==> src/rtl/vec_hazard_scoreboard_pkg.sv <==
// Shared constants for the vector hazard scoreboard: register index width,
// forwarding select encoding and a constant-evaluable ceil(log2) helper.
package vec_hazard_scoreboard_pkg;

    localparam int REG_BITS_DEF = 5;
    localparam int FW_SEL_RF    = 0;

    function automatic int clog2(input int v);
        int r;
        r = 0;
        for (int i = 0; i < 31; i++) begin
            if ((1 << i) < v) begin
                r = i + 1;
            end
        end
        return r;
    endfunction

endpackage

==> src/rtl/vec_hazard_scoreboard_fw_sel.sv <==
// Priority encoder for one source operand: the nearest writing stage whose
// destination equals rs wins; x0 never matches.
module fw_priority_sel
    import vec_hazard_scoreboard_pkg::*;
#(
    parameter int REG_BITS = REG_BITS_DEF,
    parameter int NUM_STG  = 3,
    parameter int SEL_BITS = clog2(NUM_STG + 1)
) (
    input  logic [REG_BITS-1:0]         i_rs,
    input  logic [NUM_STG*REG_BITS-1:0] i_stg_rd,
    input  logic [NUM_STG-1:0]          i_stg_wr_en,
    input  logic [NUM_STG-1:0]          i_stg_rdy,
    output logic                        o_match,
    output logic [SEL_BITS-1:0]         o_sel,
    output logic                        o_rdy_n
);

    // Walk from the oldest stage down so the nearest match is written last.
    always_comb begin
        o_match = 1'b0;
        o_sel   = SEL_BITS'(FW_SEL_RF);
        o_rdy_n = 1'b0;
        for (int k = NUM_STG - 1; k >= 0; k--) begin
            if (i_stg_wr_en[k] && (i_stg_rd[k*REG_BITS +: REG_BITS] == i_rs) &&
                (i_rs != '0)) begin
                o_match = 1'b1;
                o_sel   = SEL_BITS'(k + 1);
                o_rdy_n = !i_stg_rdy[k];
            end
        end
    end

endmodule

==> src/rtl/vec_hazard_scoreboard.sv <==
// ID-stage hazard unit: per-source forwarding selects, RAW/WAW stall, a
// pending-write scoreboard and a saturating stall-cycle counter.
module vec_hazard_scoreboard
    import vec_hazard_scoreboard_pkg::*;
#(
    parameter int REG_BITS = REG_BITS_DEF,
    parameter int NUM_SRC  = 3,
    parameter int NUM_STG  = 3,
    parameter int SEL_BITS = clog2(NUM_STG + 1),
    parameter int CNT_BITS = 32
) (
    input  logic                         clk,
    input  logic                         rst,
    input  logic                         id_valid,
    input  logic [NUM_SRC*REG_BITS-1:0]  id_rs,
    input  logic [NUM_SRC-1:0]           id_rs_used,
    input  logic [REG_BITS-1:0]          id_rd,
    input  logic                         id_wr_en,
    input  logic                         flush,
    input  logic [NUM_STG*REG_BITS-1:0]  stg_rd,
    input  logic [NUM_STG-1:0]           stg_wr_en,
    input  logic [NUM_STG-1:0]           stg_rdy,
    input  logic [REG_BITS-1:0]          wb_rd,
    input  logic                         wb_wr_en,
    output logic [NUM_SRC*SEL_BITS-1:0]  fw_sel,
    output logic                         stall,
    output logic                         issue,
    output logic [(2**REG_BITS)-1:0]     pending,
    output logic [CNT_BITS-1:0]          stall_cnt
);

    localparam int NUM_REGS = 2**REG_BITS;

    logic [NUM_REGS-1:0]         r_pending;
    logic [CNT_BITS-1:0]         r_stall_cnt;
    logic [NUM_REGS-1:0]         w_pending_nxt;
    logic [REG_BITS-1:0]         w_rs [NUM_SRC];
    logic [NUM_SRC-1:0]          w_match;
    logic [NUM_SRC-1:0]          w_rdy_n;
    logic [NUM_SRC-1:0]          w_hzd;
    logic [NUM_SRC*SEL_BITS-1:0] w_sel;
    logic                        w_waw;
    logic                        w_stall;
    logic                        w_issue;

    genvar gi;
    generate
        for (gi = 0; gi < NUM_SRC; gi++) begin : g_src
            assign w_rs[gi] = id_rs[gi*REG_BITS +: REG_BITS];
            fw_priority_sel #(
                .REG_BITS (REG_BITS),
                .NUM_STG  (NUM_STG),
                .SEL_BITS (SEL_BITS)
            ) u_fw_sel (
                .i_rs        (w_rs[gi]),
                .i_stg_rd    (stg_rd),
                .i_stg_wr_en (stg_wr_en),
                .i_stg_rdy   (stg_rdy),
                .o_match     (w_match[gi]),
                .o_sel       (w_sel[gi*SEL_BITS +: SEL_BITS]),
                .o_rdy_n     (w_rdy_n[gi])
            );
        end
    endgenerate

    // Without a stage match, a pending producer only stops hazarding once it
    // is on the writeback port this very cycle.
    always_comb begin
        w_hzd = '0;
        for (int i = 0; i < NUM_SRC; i++) begin
            if (w_match[i]) begin
                w_hzd[i] = w_rdy_n[i];
            end else begin
                w_hzd[i] = r_pending[w_rs[i]] && !(wb_wr_en && (wb_rd == w_rs[i]));
            end
            w_hzd[i] = w_hzd[i] && id_rs_used[i] && (w_rs[i] != '0);
        end
    end

    assign w_waw   = id_wr_en && (id_rd != '0) && r_pending[id_rd] &&
                     !(wb_wr_en && (wb_rd == id_rd));
    assign w_stall = !rst && id_valid && !flush && ((|w_hzd) || w_waw);
    assign w_issue = !rst && id_valid && !flush && !w_stall;

    // Set is applied after clear so a same-cycle retire and reissue stays pending.
    always_comb begin
        w_pending_nxt = r_pending;
        if (wb_wr_en && (wb_rd != '0)) begin
            w_pending_nxt[wb_rd] = 1'b0;
        end
        if (w_issue && id_wr_en && (id_rd != '0)) begin
            w_pending_nxt[id_rd] = 1'b1;
        end
    end

    always_ff @(posedge clk) begin
        if (rst) begin
            r_pending   <= '0;
            r_stall_cnt <= '0;
        end else begin
            r_pending <= w_pending_nxt;
            if (w_stall && (r_stall_cnt != '1)) begin
                r_stall_cnt <= r_stall_cnt + 1'b1;
            end
        end
    end

    assign fw_sel    = rst ? '0 : w_sel;
    assign stall     = w_stall;
    assign issue     = w_issue;
    assign pending   = r_pending;
    assign stall_cnt = r_stall_cnt;

endmodule

==> config.mk <==
export PLATFORM = asap7
export DESIGN_NAME = vec_hazard_scoreboard
export DESIGN_NICKNAME = d
export VERILOG_FILES = /design/src/rtl/vec_hazard_scoreboard_pkg.sv /design/src/rtl/vec_hazard_scoreboard_fw_sel.sv /design/src/rtl/vec_hazard_scoreboard.sv
export SDC_FILE = /design/constraint.sdc
export NUM_CORES = 1
export LEC_CHECK = 0
export ABC_AREA = 1
export ABC_CLOCK_PERIOD_IN_PS = 370
export BUFFER_PORTS_ARGS = -buffer_cell BUFx2_ASAP7_75t_R
export CAP_MARGIN = 20
export CORE_MARGIN = 1
export CORE_UTILIZATION = 40
export CORNER = TC
export DETAILED_ROUTE_END_ITERATION = 8
export MAX_ROUTING_LAYER = M5
export PLACE_DENSITY = 0.71
export SYNTH_ARGS = -nofsm -noshare
export SYNTH_HDL_FRONTEND = slang
export SYNTH_SLANG_ARGS = --single-unit
==> constraint.sdc <==
# times in ps, capacitances in fF
create_clock -name clk -period 370 [get_ports clk]
set_input_delay 37 -clock clk [delete_from_list [all_inputs] [get_ports clk]]
set_output_delay 37 -clock clk [all_outputs]
set_load 5 [all_outputs]
==> results.md, run 1 <==
CTS:
- The post-cts hold buffer count is 0.
- The cell sitting at the root of the clock tree is a BUFx4.
- Clock-pin slew was measured on the worst setup and hold paths at 27 ps.
- The maximum buffer depth of the clock tree is 2.
- The H-tree generated during clock tree synthesis spans 3 levels.
- The clock latency on the worst-skew pair is 66 ps.
- The number of clock sinks is 63.
- The clock tree from TritonCTS is built.
- The total CTS buffers is 9.

Placement:
- OpenSTA, run right after detailed placement, puts the worst setup slack at -33.33 ps.
- The number of placed cells counting well taps is 1297.
- The half-perimeter wire length after detailed placement is 2425 microns.
- The congestion estimate from routability-driven global placement came to 0.6609.
- After detailed placement, the total cell area comes to 130.4 sq um.
- The count of buffers added on input and output ports is 125.

Synthesis:
- The gate count after technology mapping is 966.
- For this run, the register share of the synthesized area comes to 16.78%.
- In the synthesized netlist the dominant register cell turns out to be DFFHQNx1.
- The proportion of register bits with asynchronous set or reset after synthesis is 0%.
- Yosys attributes the largest share of cell area to DFFHQNx1 17%, AOI21x1 8.9%, OAI21x1 8.2%.
- The cell taking the most area after synthesis is DFFHQNx1.
- The most frequently used cell type in the post-synthesis netlist is INVx1.
- The area share of the largest cell type after synthesis is 16.78%.
- Dividing the synthesized area by the synthesized cell count gives 0.1133 sq um.
- The number of warnings issued by yosys is 1.
- After synthesis the netlist holds a flip-flop and latch count of 63.
- The distinct cell type count of the synthesized netlist is 42.
- The mapped netlist covers 109.5 sq um.
- In the synthesized netlist, the cells that appear most often are 130 x INVx1, 84 x AOI21x1, 81 x NAND2x1.
- Counting every net in the synthesized netlist gives 1021.

Hold path:
- The worst hold path was traced through 3 stages.
- In this run the most critical hold path is launched from rst.
- The worst hold path class is in -> reg.
- The sink of the worst hold path is stall_cnt[27].

Setup path:
- In this run the critical register-to-register path is captured at pending[29].
- STA puts the critical path data arrival time at 372 ps.
- The kind of critical path is reg -> out.
- At the worst endpoint, the required time is 333 ps.
- The endpoint type of the worst setup path is an output port.
- The type of origin of the critical path is a flip-flop.
- The launch instance of the worst register-to-register path is pending[18].
- Of all nets on the critical path, the largest fanout is 4.
- The number of cell instances on the worst register-to-register path is 17.
- The worst register-to-register path has a setup slack of -17 ps.

Global route:
- Global routing consumed, over all layers together, 13.55% of the routing resources.
- The maximum number of pins on one net before global-route repair is 52.
- The via count of the first global-routing pass was 8470.
- For this run the aggregate overflow at the end of global routing stands at 0.
- The first-pass GRT wire length is 4536 microns.

Floorplan:
- The die covers 343.8 sq um.
- Measured along the y axis, the die boundary spans 18.54 microns.
- The row count is 60.
- The core region area is 266.8 sq um.
- The I/O pin count is 127.
- In this run the horizontal extent of the chip is 18.54 microns.
- For this configuration, the core starts out at a cell density of 41.03%.

Detailed routing:
- The DRC violation count after routing is 0.
- The average detailed-routed wire length per instance is 2.225 microns.
- The final routed wirelength across all metal layers is 2970 microns.
- The routed layout has 9225 vias.
- The number of iterations in the first detailed-routing pass is 4.
- The violation count after the first detailed-routing iteration is 174.
- In the routed layout, each cell is associated on average with a via count of 6.910.
- Once detail routing completed, the nets flagged for antenna violations numbered 0.

Timing:
- The final count of hold timing violations is 0.
- The total negative setup slack is -320.2 ps.
- Counting I/O delays and the setup requirement, the final critical path takes 408.8 ps.
- The worst clock skew on the final layout is 5.465 ps.
- Of the available clock period, the critical path in the final layout requires 110.5%.
- Across all setup checks in the final design, the least slack found is -38.78 ps.
- The final worst hold slack is 31.55 ps.
- The final count of pins violating max slew is 0.
- In this run the tightest slew margin relative to its limit is 45.25%.
- The actual slew at the worst max-slew pin is 175.2 ps.
- The highest attainable clock frequency is 2.446 GHz.
- The number of setup violations in the final report is 29.
- Setup repair after global routing could not meet its margin everywhere.

Power and ir drop:
- The cell area power density is 4042 nW/um^2.
- IR analysis of the VDD net gives a maximum drop of 2.091 mV.
- The design draws 0.5486 mW.
- The static leakage is 133.2 nW.

Flow run:
- The number of max-capacitance violations reported is 0.

Final layout:
- The finished layout holds 1335 standard cells, fillers aside.
- The fraction of layout cells with a size suffix above 1 is 43.95%.
- After the last flow step, the layout net total stands at 1265.
- The final cell utilization of the core is 50.87%.
- 0 antenna diodes ended up in the layout.
- The area growth from synthesis to layout is 23.97%.
- The final instance area is 135.7 sq um.

Status:
- The run finished, with violations left.
- The final reports fail on setup timing.
==> critical path, cell delays in order (launching register included) <==
cell      delay (ps)
DFFHQNx1          73
BUFx3             30
NOR2x1            13
OAI21x1           12
AOI21x1           17
NOR3x1            15
NAND2x1           17
NAND2x1           12
OAI21x1           14
AOI21x1           12
NAND2x1           19
NOR3x1            27
BUFx6f            25
BUFx6f            19
==> cell type report <==
| class | instances | area [sq um] |
|---|---|---|
| clock buffers | 10 | 1.123 |
| clock inverters | 6 | 0.5249 |
| fillers | 1464 | 131.1 |
| inverters | 147 | 6.882 |
| multi-input cells | 697 | 78.99 |
| flip-flops and latches | 63 | 18.37 |
| well taps | 120 | 3.499 |
| tie cells | 1 | 0.04374 |
| repair buffers | 291 | 26.29 |
==> worst max-delay path by stage <==
| stage | from | endpoint | cells past startpoint |
|---|---|---|---|
| 5_1_grt | pending[18] | issue | 13 |
| 4_1_cts | pending[18] | issue | 13 |
| 3_5_place_dp | id_rd[0] | stall_cnt[5] | 15 |
| 6_report | pending[18] | issue | 13 |
| 3_3_place_gp | id_rd[0] | stall_cnt[10] | 15 |
| 2_1_floorplan | stall_cnt[0] | stall_cnt[14] | 14 |
==> state kept, by name (all words and copies together), names as in the netlist <==
signal / cells
stall_cnt: 32
pending: 31
==> layout by cell type, fill, tap and decap left out, types with 2 or more instances in the layout <==
cell type and n:
NAND2x2 27, NOR3x1 8, XNOR2x1 4, AND3x1 34, AOI22x1 4, INVx5 3
NAND3x1 37, OR4x1 4, NOR2x2 10, AOI211x1 6, BUFx3 134, AND2x2 56
AND4x2 2, INVx1 124, OA211x2 2, AND4x1 11, NAND3x2 3, NOR2x1 72
DFFHQNx1 63, INVx3 7, NAND2x1 76, BUFx4f 2, BUFx12f 6, BUFx2 123
AO22x1 17, OAI21x1 77, OA21x2 47, XNOR2x2 27, XOR2x1 2, INVx4 2
AOI21x1 84, BUFx6f 26, OR3x1 7, BUFx4 9, INVx2 17, AO21x1 47
XOR2x2 26
==> report_power, final <==
part,switching [mW],internal [mW]
registers,0.000262,0.201
clock network,0.0870,0.0633
logic,0.109,0.0887
==> what timing repair did <==
action / CTS / global route
resized for setup: 21 / 17
cloned: 1 / 1
endpoints found under the setup margin: 25 / 61
pin swaps: 18 / 20
setup buffers: 10 / 12
==> logic make-up after synthesis <==
logic type | after synthesis | synth area share (%)
simple gates | 353 | 33.69
compound gates | 285 | 29.22
buf+inv | 205 | 11.55
flops | 63 | 16.78
xor+xnor | 59 | 8.723
other cells | 1 | 0.03995
==> per-layer routing <==
metal / track usage [%] / wire [microns]
M7: - / 0
M6: - / 0
M5: 2.207 / 87
M4: 1.978 / 327
M3: 21.67 / 1484
M2: 24.42 / 1071
Note: power is estimated with default switching activity, not from simulation.
==> inputs of run 2 (changes only) <==
Settings changed: PLACE_DENSITY 0.71 to not set.
==> run 2 against run 1 <==
Against the previous run:
- the run still ends with setup timing unresolved
- clock-buffer cell count is 3 higher
- total power is 12% higher
- utilization is 3.4 points higher
- worst setup slack better by 11 ps
- cell count is 1.9% higher
==> results.md, run 2 (same netlist as run 1, synthesis figures left out) <==
Global route:
- The first-pass GRT wire length is 4544 microns.
- The via count of the first global-routing pass is 8465.
- After global routing the overflow that remains totals 0.
- Entering global routing, the biggest net connects 49 pins.
- Global routing used 13.54% of the available tracks.

Setup path:
- The setup check on the worst reg-to-reg path leaves a slack of -24 ps.
- The critical-path maximum fanout is 4.
- Data on the critical path is required at its endpoint by 333 ps.
- The cell with the largest stage delay on the worst path is DFFHQNx1.
- In this run the critical register-to-register path is launched from pending[3].
- The signal arrival time at the worst endpoint is 361 ps.
- The critical path goes through INVx1 > AND3x1 > AOI221x1 > OAI21x1 > NOR2x1 > AOI21x1 > AOI21x1 > NAND2x1 > NOR3x1 > BUFx6f > BUFx6f.
- The type of origin of the critical path is a flip-flop.
- The number of cell instances on the worst register-to-register path is 15.
- In this run the critical register-to-register path is captured at pending[14].
- The endpoint type of the worst setup path is an output port.
- The kind of critical path is reg -> out.
- The most critical setup path has its startpoint at pending[3].
- The largest single stage delay on the critical path is 70 ps.

Power and ir drop:
- The clock network burns 32.3% of the power.
- The static leakage is 148.1 nW.
- VDD sags by at most 1.996 mV.
- Combinational cells account for 35.0% of the total power.
- Sequential cells burn 32.8% of the power.
- The sum of internal, switching and leakage power is 0.6134 mW.
- The cell area power density is 4234 nW/um^2.
- In this run switching power makes up 33.35% of total power.
- The internal power of the cells is 0.4087 mW.
- For this design the total switching power over the nets is 0.2046 mW.

Final layout:
- The register with the most flip-flops in the layout has 32 of them.
- The finished cells cover 144.9 sq um.
- The fraction of layout cells with a size suffix above 1 is 47.46%.
- Leaving out fill and tap cells, the most frequent cell in the layout is BUFx3.
- The number of antenna cells inserted is 0.
- The area growth from synthesis to layout is 32.32%.
- The top cell types in the final layout, fill and taps aside, are 139 x BUFx3, 124 x INVx1, 124 x BUFx2, 84 x AOI21x1, 77 x OAI21x1.
- After the last flow step, the layout net total stands at 1291.

Placement:
- The half-perimeter wire length after detailed placement is 2416 microns.
- The port buffer count is 125.
- Routability-driven placement finished with a final weighted congestion of 0.6474.
- At the placement stage, the worst setup path has a slack of -27.67 ps.
- After detailed placement, the total cell area comes to 132.3 sq um.

Timing:
- Measured against its own limit, the worst slew margin works out to 3.692%.
- The final count of pins violating max slew is 0.
- Across all setup checks in the final design, the least slack found is -28.25 ps.
- Setup repair after global routing could not meet its margin everywhere.
- In the finished design, the share of the clock period the worst path needs comes to 107.6%.
- For the pin with the worst max-slew slack, the measured transition is 308.2 ps.
- The worst clock skew on the final layout is 6.095 ps.
- The number of setup violations in the final report is 52.
- The final count of hold timing violations is 0.
- The total negative setup slack is -648.4 ps.
- The highest attainable clock frequency is 2.511 GHz.
- Hold is met by 8.946 ps.
- The time the worst path needs with I/O delays and setup is 398.2 ps.

Detailed routing:
- The DRC violation count after routing is 0.
- Before antenna repair, the detailed router went through 3 iterations.
- Once detail routing completed, the nets flagged for antenna violations numbered 0.
- The average detailed-routed wire length per instance is 2.238 microns.
- In the routed layout, each cell is associated on average with a via count of 6.880.
- Summing over every cut layer, the via total after detailed routing is 9364.
- The total M3 wirelength after detailed routing is 1531 microns.
- The routed length on M2 is 1170 microns.
- The violation count after the first detailed-routing iteration is 117.
- The highest metal layer used by the detailed router is M5.
- Wire segments on M4 add up to 264 microns in the final route.
- The final routed wirelength across all metal layers is 3046 microns.

Status:
- The checks that failed: setup timing.
- The run finished, with violations left.

Floorplan:
- The overall die area is 343.8 sq um.
- 127 I/O pins were placed.
- The starting density of the core is 41.03%.
- The die span in x is 18.54 microns.
- The row count is 60.
- The core region area is 266.8 sq um.
- The die is 18.54 microns tall.

CTS:
- The number of clock sinks is 63.
- The H-tree generated during clock tree synthesis spans 3 levels.
- The register clock-pin slew on the reported worst setup and hold paths is 26 ps.
- The total CTS buffers is 9.
- The root cell of the clock tree is BUFx4.
- No sink is reached through more buffers than the 2 on the longest clock path.
- The clock latency on the worst-skew pair is 66 ps.
- TritonCTS built the clock tree.

Hold path:
- The path with the worst hold slack has its endpoint at stall_cnt[31].
- The worst hold path class is in -> reg.
- The worst hold path was traced through 3 stages.
- The beginning of the worst hold path is rst.

Flow run:
- The number of max-capacitance violations reported is 0.
[run 2: changes by cell type in the layout (fill, tap and decap cells not counted), moves of 2 or more]
cell / before / now
INVx3: 7 / 4
BUFx16f: 0 / 2
NAND3x2: 3 / 31
NAND3x1: 37 / 9
BUFx3: 134 / 139
BUFx12f: 6 / 12
BUFx24: 0 / 2
BUFx10: 1 / 3
BUFx6f: 26 / 37
[run 2: area by class of cell]
type	instances	area, sq um
clock buffer	13	1.968
clock inverter	3	0.3208
fill	1474	121.9
inverter	147	6.882
multi-input combinational	697	82.73
sequential	63	18.37
tap	120	3.499
tie	1	0.04374
timing repair buffer	317	31.06
[run 2: power by group through the flow]
| stage | combinational [mW] | sequential, mW | clock, mW |
|---|---|---|---|
| CTS | 0.196 | 0.201 | 0.199 |
| floorplan | 0.139 | 0.210 | 0 |
| global route | 0.223 | 0.201 | 0.206 |
| global placement | 0.192 | 0.210 | 0 |
| detailed placement | 0.193 | 0.210 | 0 |
| finish | 0.214 | 0.201 | 0.198 |
[run 2: how the worst max path moves through the flow]
stage                    endpoint  slack (ps)  cells past startpoint
floorplan           stall_cnt[14]         -13                     14
global placement     stall_cnt[1]         -26                     15
detailed placement   stall_cnt[1]         -28                     15
CTS                         issue         -30                     13
global route                issue         -46                     13
finish                      issue         -28                     11
[run 2: metal layers]
layer,GRT usage (%),vias to the layer above
M7,-,-
M6,-,0
M5,2.207,0
M4,1.659,96
M3,21.68,540
M2,24.65,5083
M1,-,3645
[run 2: stage by stage]
stage                     cells  utilization [%]
final                      1361            54.30
after global placement     1312            49.57
after global routing       1361            54.30
after CTS                  1340            51.10
after detailed placement   1312            49.57
after floorplan             966                -
[run 2: worst max-delay path, delay by kind of cell (launching register included)]
kind                   cells  cell delay (ps)
and+or+nand+nor            4               81
AOI/OAI and AO/OA          4               75
DFF                        1               70
buffers and inverters      3               63
[run 2: repair_timing]
action,in CTS,in global routing
endpoints found under the hold margin,1,0
gates cloned,0,7
hold buffers,1,0
gates resized for setup,16,72
pin swaps,10,57
setup endpoints to repair,37,58
setup buffers,11,15
==> inputs of run 3 (changes only) <==
Settings changed: CELL_PAD_IN_SITES_DETAIL_PLACEMENT set to 0, CELL_PAD_IN_SITES_GLOBAL_PLACEMENT set to 1, PLACE_DENSITY_LB_ADDON set to 0.1, TNS_END_PERCENT set to 100.
==> run 3 against run 2 <==
Against the previous run:
- the flow still finishes with violations (setup timing)
- combinational power is essentially flat
- critical path depth is 1 higher
- worst setup slack improved by 1.2 ps
- sequential power about the same
- largest cell class unchanged
- total power shrank 0.63%
- non-clock buffer count rose by 14
- sequential cell count unchanged
- via count increased by 0.14%
- die area unchanged
- maximum frequency rose by 0.31%
==> results.md, run 3 (same netlist as run 1, synthesis figures left out) <==
Timing:
- Setup violations remaining at the end of the flow were counted as 57.
- Setup repair after global routing could not meet its margin everywhere.
- The worst clock skew on the final layout is 5.846 ps.
- In the finished design, the share of the clock period the worst path needs comes to 107.3%.
- For the finished layout, the period the worst path requires is 397.0 ps.
- In the final timing run, aggregate negative setup slack is -620.2 ps.
- The max-slew headroom at the worst pin is 18.65%.
- The actual slew at the worst max-slew pin is 260.3 ps.
- The final count of pins violating max slew is 0.
- The final count of hold timing violations was 0.
- Derived from the worst setup path, the maximum achievable clock frequency is 2.519 GHz.
- The smallest setup slack after layout is -27.03 ps.

Flow run:
- Max-cap violations in this run came to 0.

CTS:
- In this run, post-CTS hold repair placed 0 buffers.
- Clock-pin slew was measured on the worst setup and hold paths at 29 ps.
- In this run the number of H-tree levels came out at 3.
- For the worst-skew pair, the clock arrives at the later sink with an insertion delay of 66 ps.
- The number of clock sinks is 63.
- The clock tree from TritonCTS is built.
- The root cell of the clock tree is BUFx4.
- The total CTS buffers is 9.
- The clock passes through at most 2 buffers.

Detailed routing:
- Dividing the detail-routed via count by the number of cells gives 6.820.
- The violation count after the first detailed-routing iteration is 91.
- After detailed routing, the average wire length per cell comes to 2.351 microns.
- In this run the remaining antenna-violating nets after routing total 0.
- The routed layout has 9377 vias.
- The routed length on M2 is 1397 microns.
- Wire segments on M3 add up to 1523 microns in the final route.
- Wires add up to 3233 microns.
- The number of iterations in the first detailed-routing pass is 4.
- The DRC violation count after routing is 0.
- Wire segments on M4 add up to 233 microns in the final route.

Setup path:
- STA classifies the critical path endpoint as an output port.
- Data on the critical path is required at its endpoint by 333 ps.
- The type of origin of the critical path is a flip-flop.
- The signal arrival time at the worst endpoint is 360 ps.
- The worst setup path is of the reg -> out kind.
- The critical-path maximum fanout is 3.

Status:
- The flow ran to the end, but the final reports show violations.
- The final reports fail on setup timing.

Final layout:
- For this run, the post-layout net count is 1305.
- The final-layout fill cell count is 1628.
- The top cell types in the final layout, fill and taps aside, are 151 x BUFx3, 123 x BUFx2, 121 x INVx1, 84 x AOI21x1, 77 x OAI21x1.
- The area growth from synthesis to layout is 32.73%.
- Cells with a size suffix above 1 make up 47.89% of the layout.
- The number of antenna cells inserted is 0.
- Measured on the finished design, the core utilization comes to 54.46%.
- The register with the most flip-flops in the layout has 32 of them.
- Leaving out fill and tap cells, the most frequent cell in the layout is BUFx3.

Power and ir drop:
- Power comes to 0.6095 mW.
- The cell area power density is 4194 nW/um^2.
- The static leakage is 150.5 nW.
- The maximum resistive drop on vdd is 1.625 mV.

Global route:
- The first global-routing pass estimated 4676 microns of wire.
- Entering global routing, the biggest net connects 52 pins.
- The overall overflow remaining after global route is 0.
- The overall global routing resource usage is 14.27%.
- The via count of the first global-routing pass is 8269.

Floorplan:
- The floorplan step set the die width to 18.54 microns.
- The overall die area is 343.8 sq um.
- In this run the core area contains 60 standard-cell rows.
- For this configuration, the core starts out at a cell density of 41.03%.
- The core region is 266.8 sq um.
- 127 I/O pins were placed.
- From bottom edge to top edge, the die measures 18.54 microns.

Placement:
- Port buffering added 125 buffers.
- The half-perimeter wire length after detailed placement is 2547 microns.
- At the end of routability-driven placement, the weighted congestion stood at 0.6477.

Hold path:
- The path class of the tightest hold or removal check is in -> reg.
## run 3: cell count changes in the layout (fill, tap and decap cells not counted), moves of 3 or more
cell / previous run / this run
NAND3x1: 9 / 14
NAND3x2: 31 / 26
BUFx3: 139 / 151
INVx1: 124 / 121
BUFx6f: 37 / 44
INVx2: 17 / 20
## run 3: cell type report
class                   count  area (sq um)  share of cell area, %
flip-flops and latches     63         18.39                  12.65
repair buffers            331         32.24                  22.18
multi-input cells         697         82.01                  56.44
clock buffers              13         1.881                  1.294
well taps                 120         3.499                  2.408
tie cells                   1       0.04374                0.03010
clock inverters             3        0.3353                 0.2308
inverters                 147         6.926                  4.766
## run 3: per-stage QoR
stage	worst slack (ps)	instances	hold slack, ps	cell area [sq um]
2_1_floorplan	-13.07	966	51.47	109.6
3_3_place_gp	-37.97	1325	53.33	133.9
3_5_place_dp	-41.75	1325	53.48	133.9
4_1_cts	-27.84	1350	32.31	137.5
5_1_grt	-38.96	1375	25.53	145.3
6_report	-27.03	1375	25.92	145.3
## run 3: worst max-delay path, stage by stage, from the launching register on
cell and delay [ps]:
DFFHQNx1 70, BUFx3 29, NAND2x1 12, AND3x1 27
OAI21x1 12, OAI21x1 14, NOR2x1 18, NOR3x1 17
OAI21x1 12, NAND2x1 19, NOR3x1 18, BUFx6f 21
BUFx6f 20
## run 3: path summary, 6_finish.rpt
kind         slack, ps          start       endpoint  cells after the start
max                -27     pending[2]          issue                     12
min                 26            rst  stall_cnt[31]                      3
min reg2reg         53  stall_cnt[11]  stall_cnt[11]                      1
max reg2reg        -23     pending[2]    pending[10]                     17
## run 3: layer usage
metal | global-route usage, % | vias up | part of all wire (%)
M4 | 1.728 | 85 | 7.2
M7 | - | - | 0
M2 | 27.85 | 5129 | 43
M5 | 2.289 | 0 | 2.4
M6 | - | 0 | 0
M3 | 21.36 | 486 | 47
M1 | - | 3677 | -
## run 3: where the power goes
part | internal [mW] | switching, mW | leakage, nW
Sequential | 0.201 | 0.000266 | 13.8
Combinational | 0.0974 | 0.116 | 134
Clock | 0.103 | 0.0920 | 2.98
Total | 0.401 | 0.208 | 151
## run 3: repair_timing
action / CTS / global route
setup endpoints to repair: 20 / 58
gates resized for setup: 19 / 65
setup buffers: 9 / 20
cloned: 0 / 5
pin swaps: 10 / 62
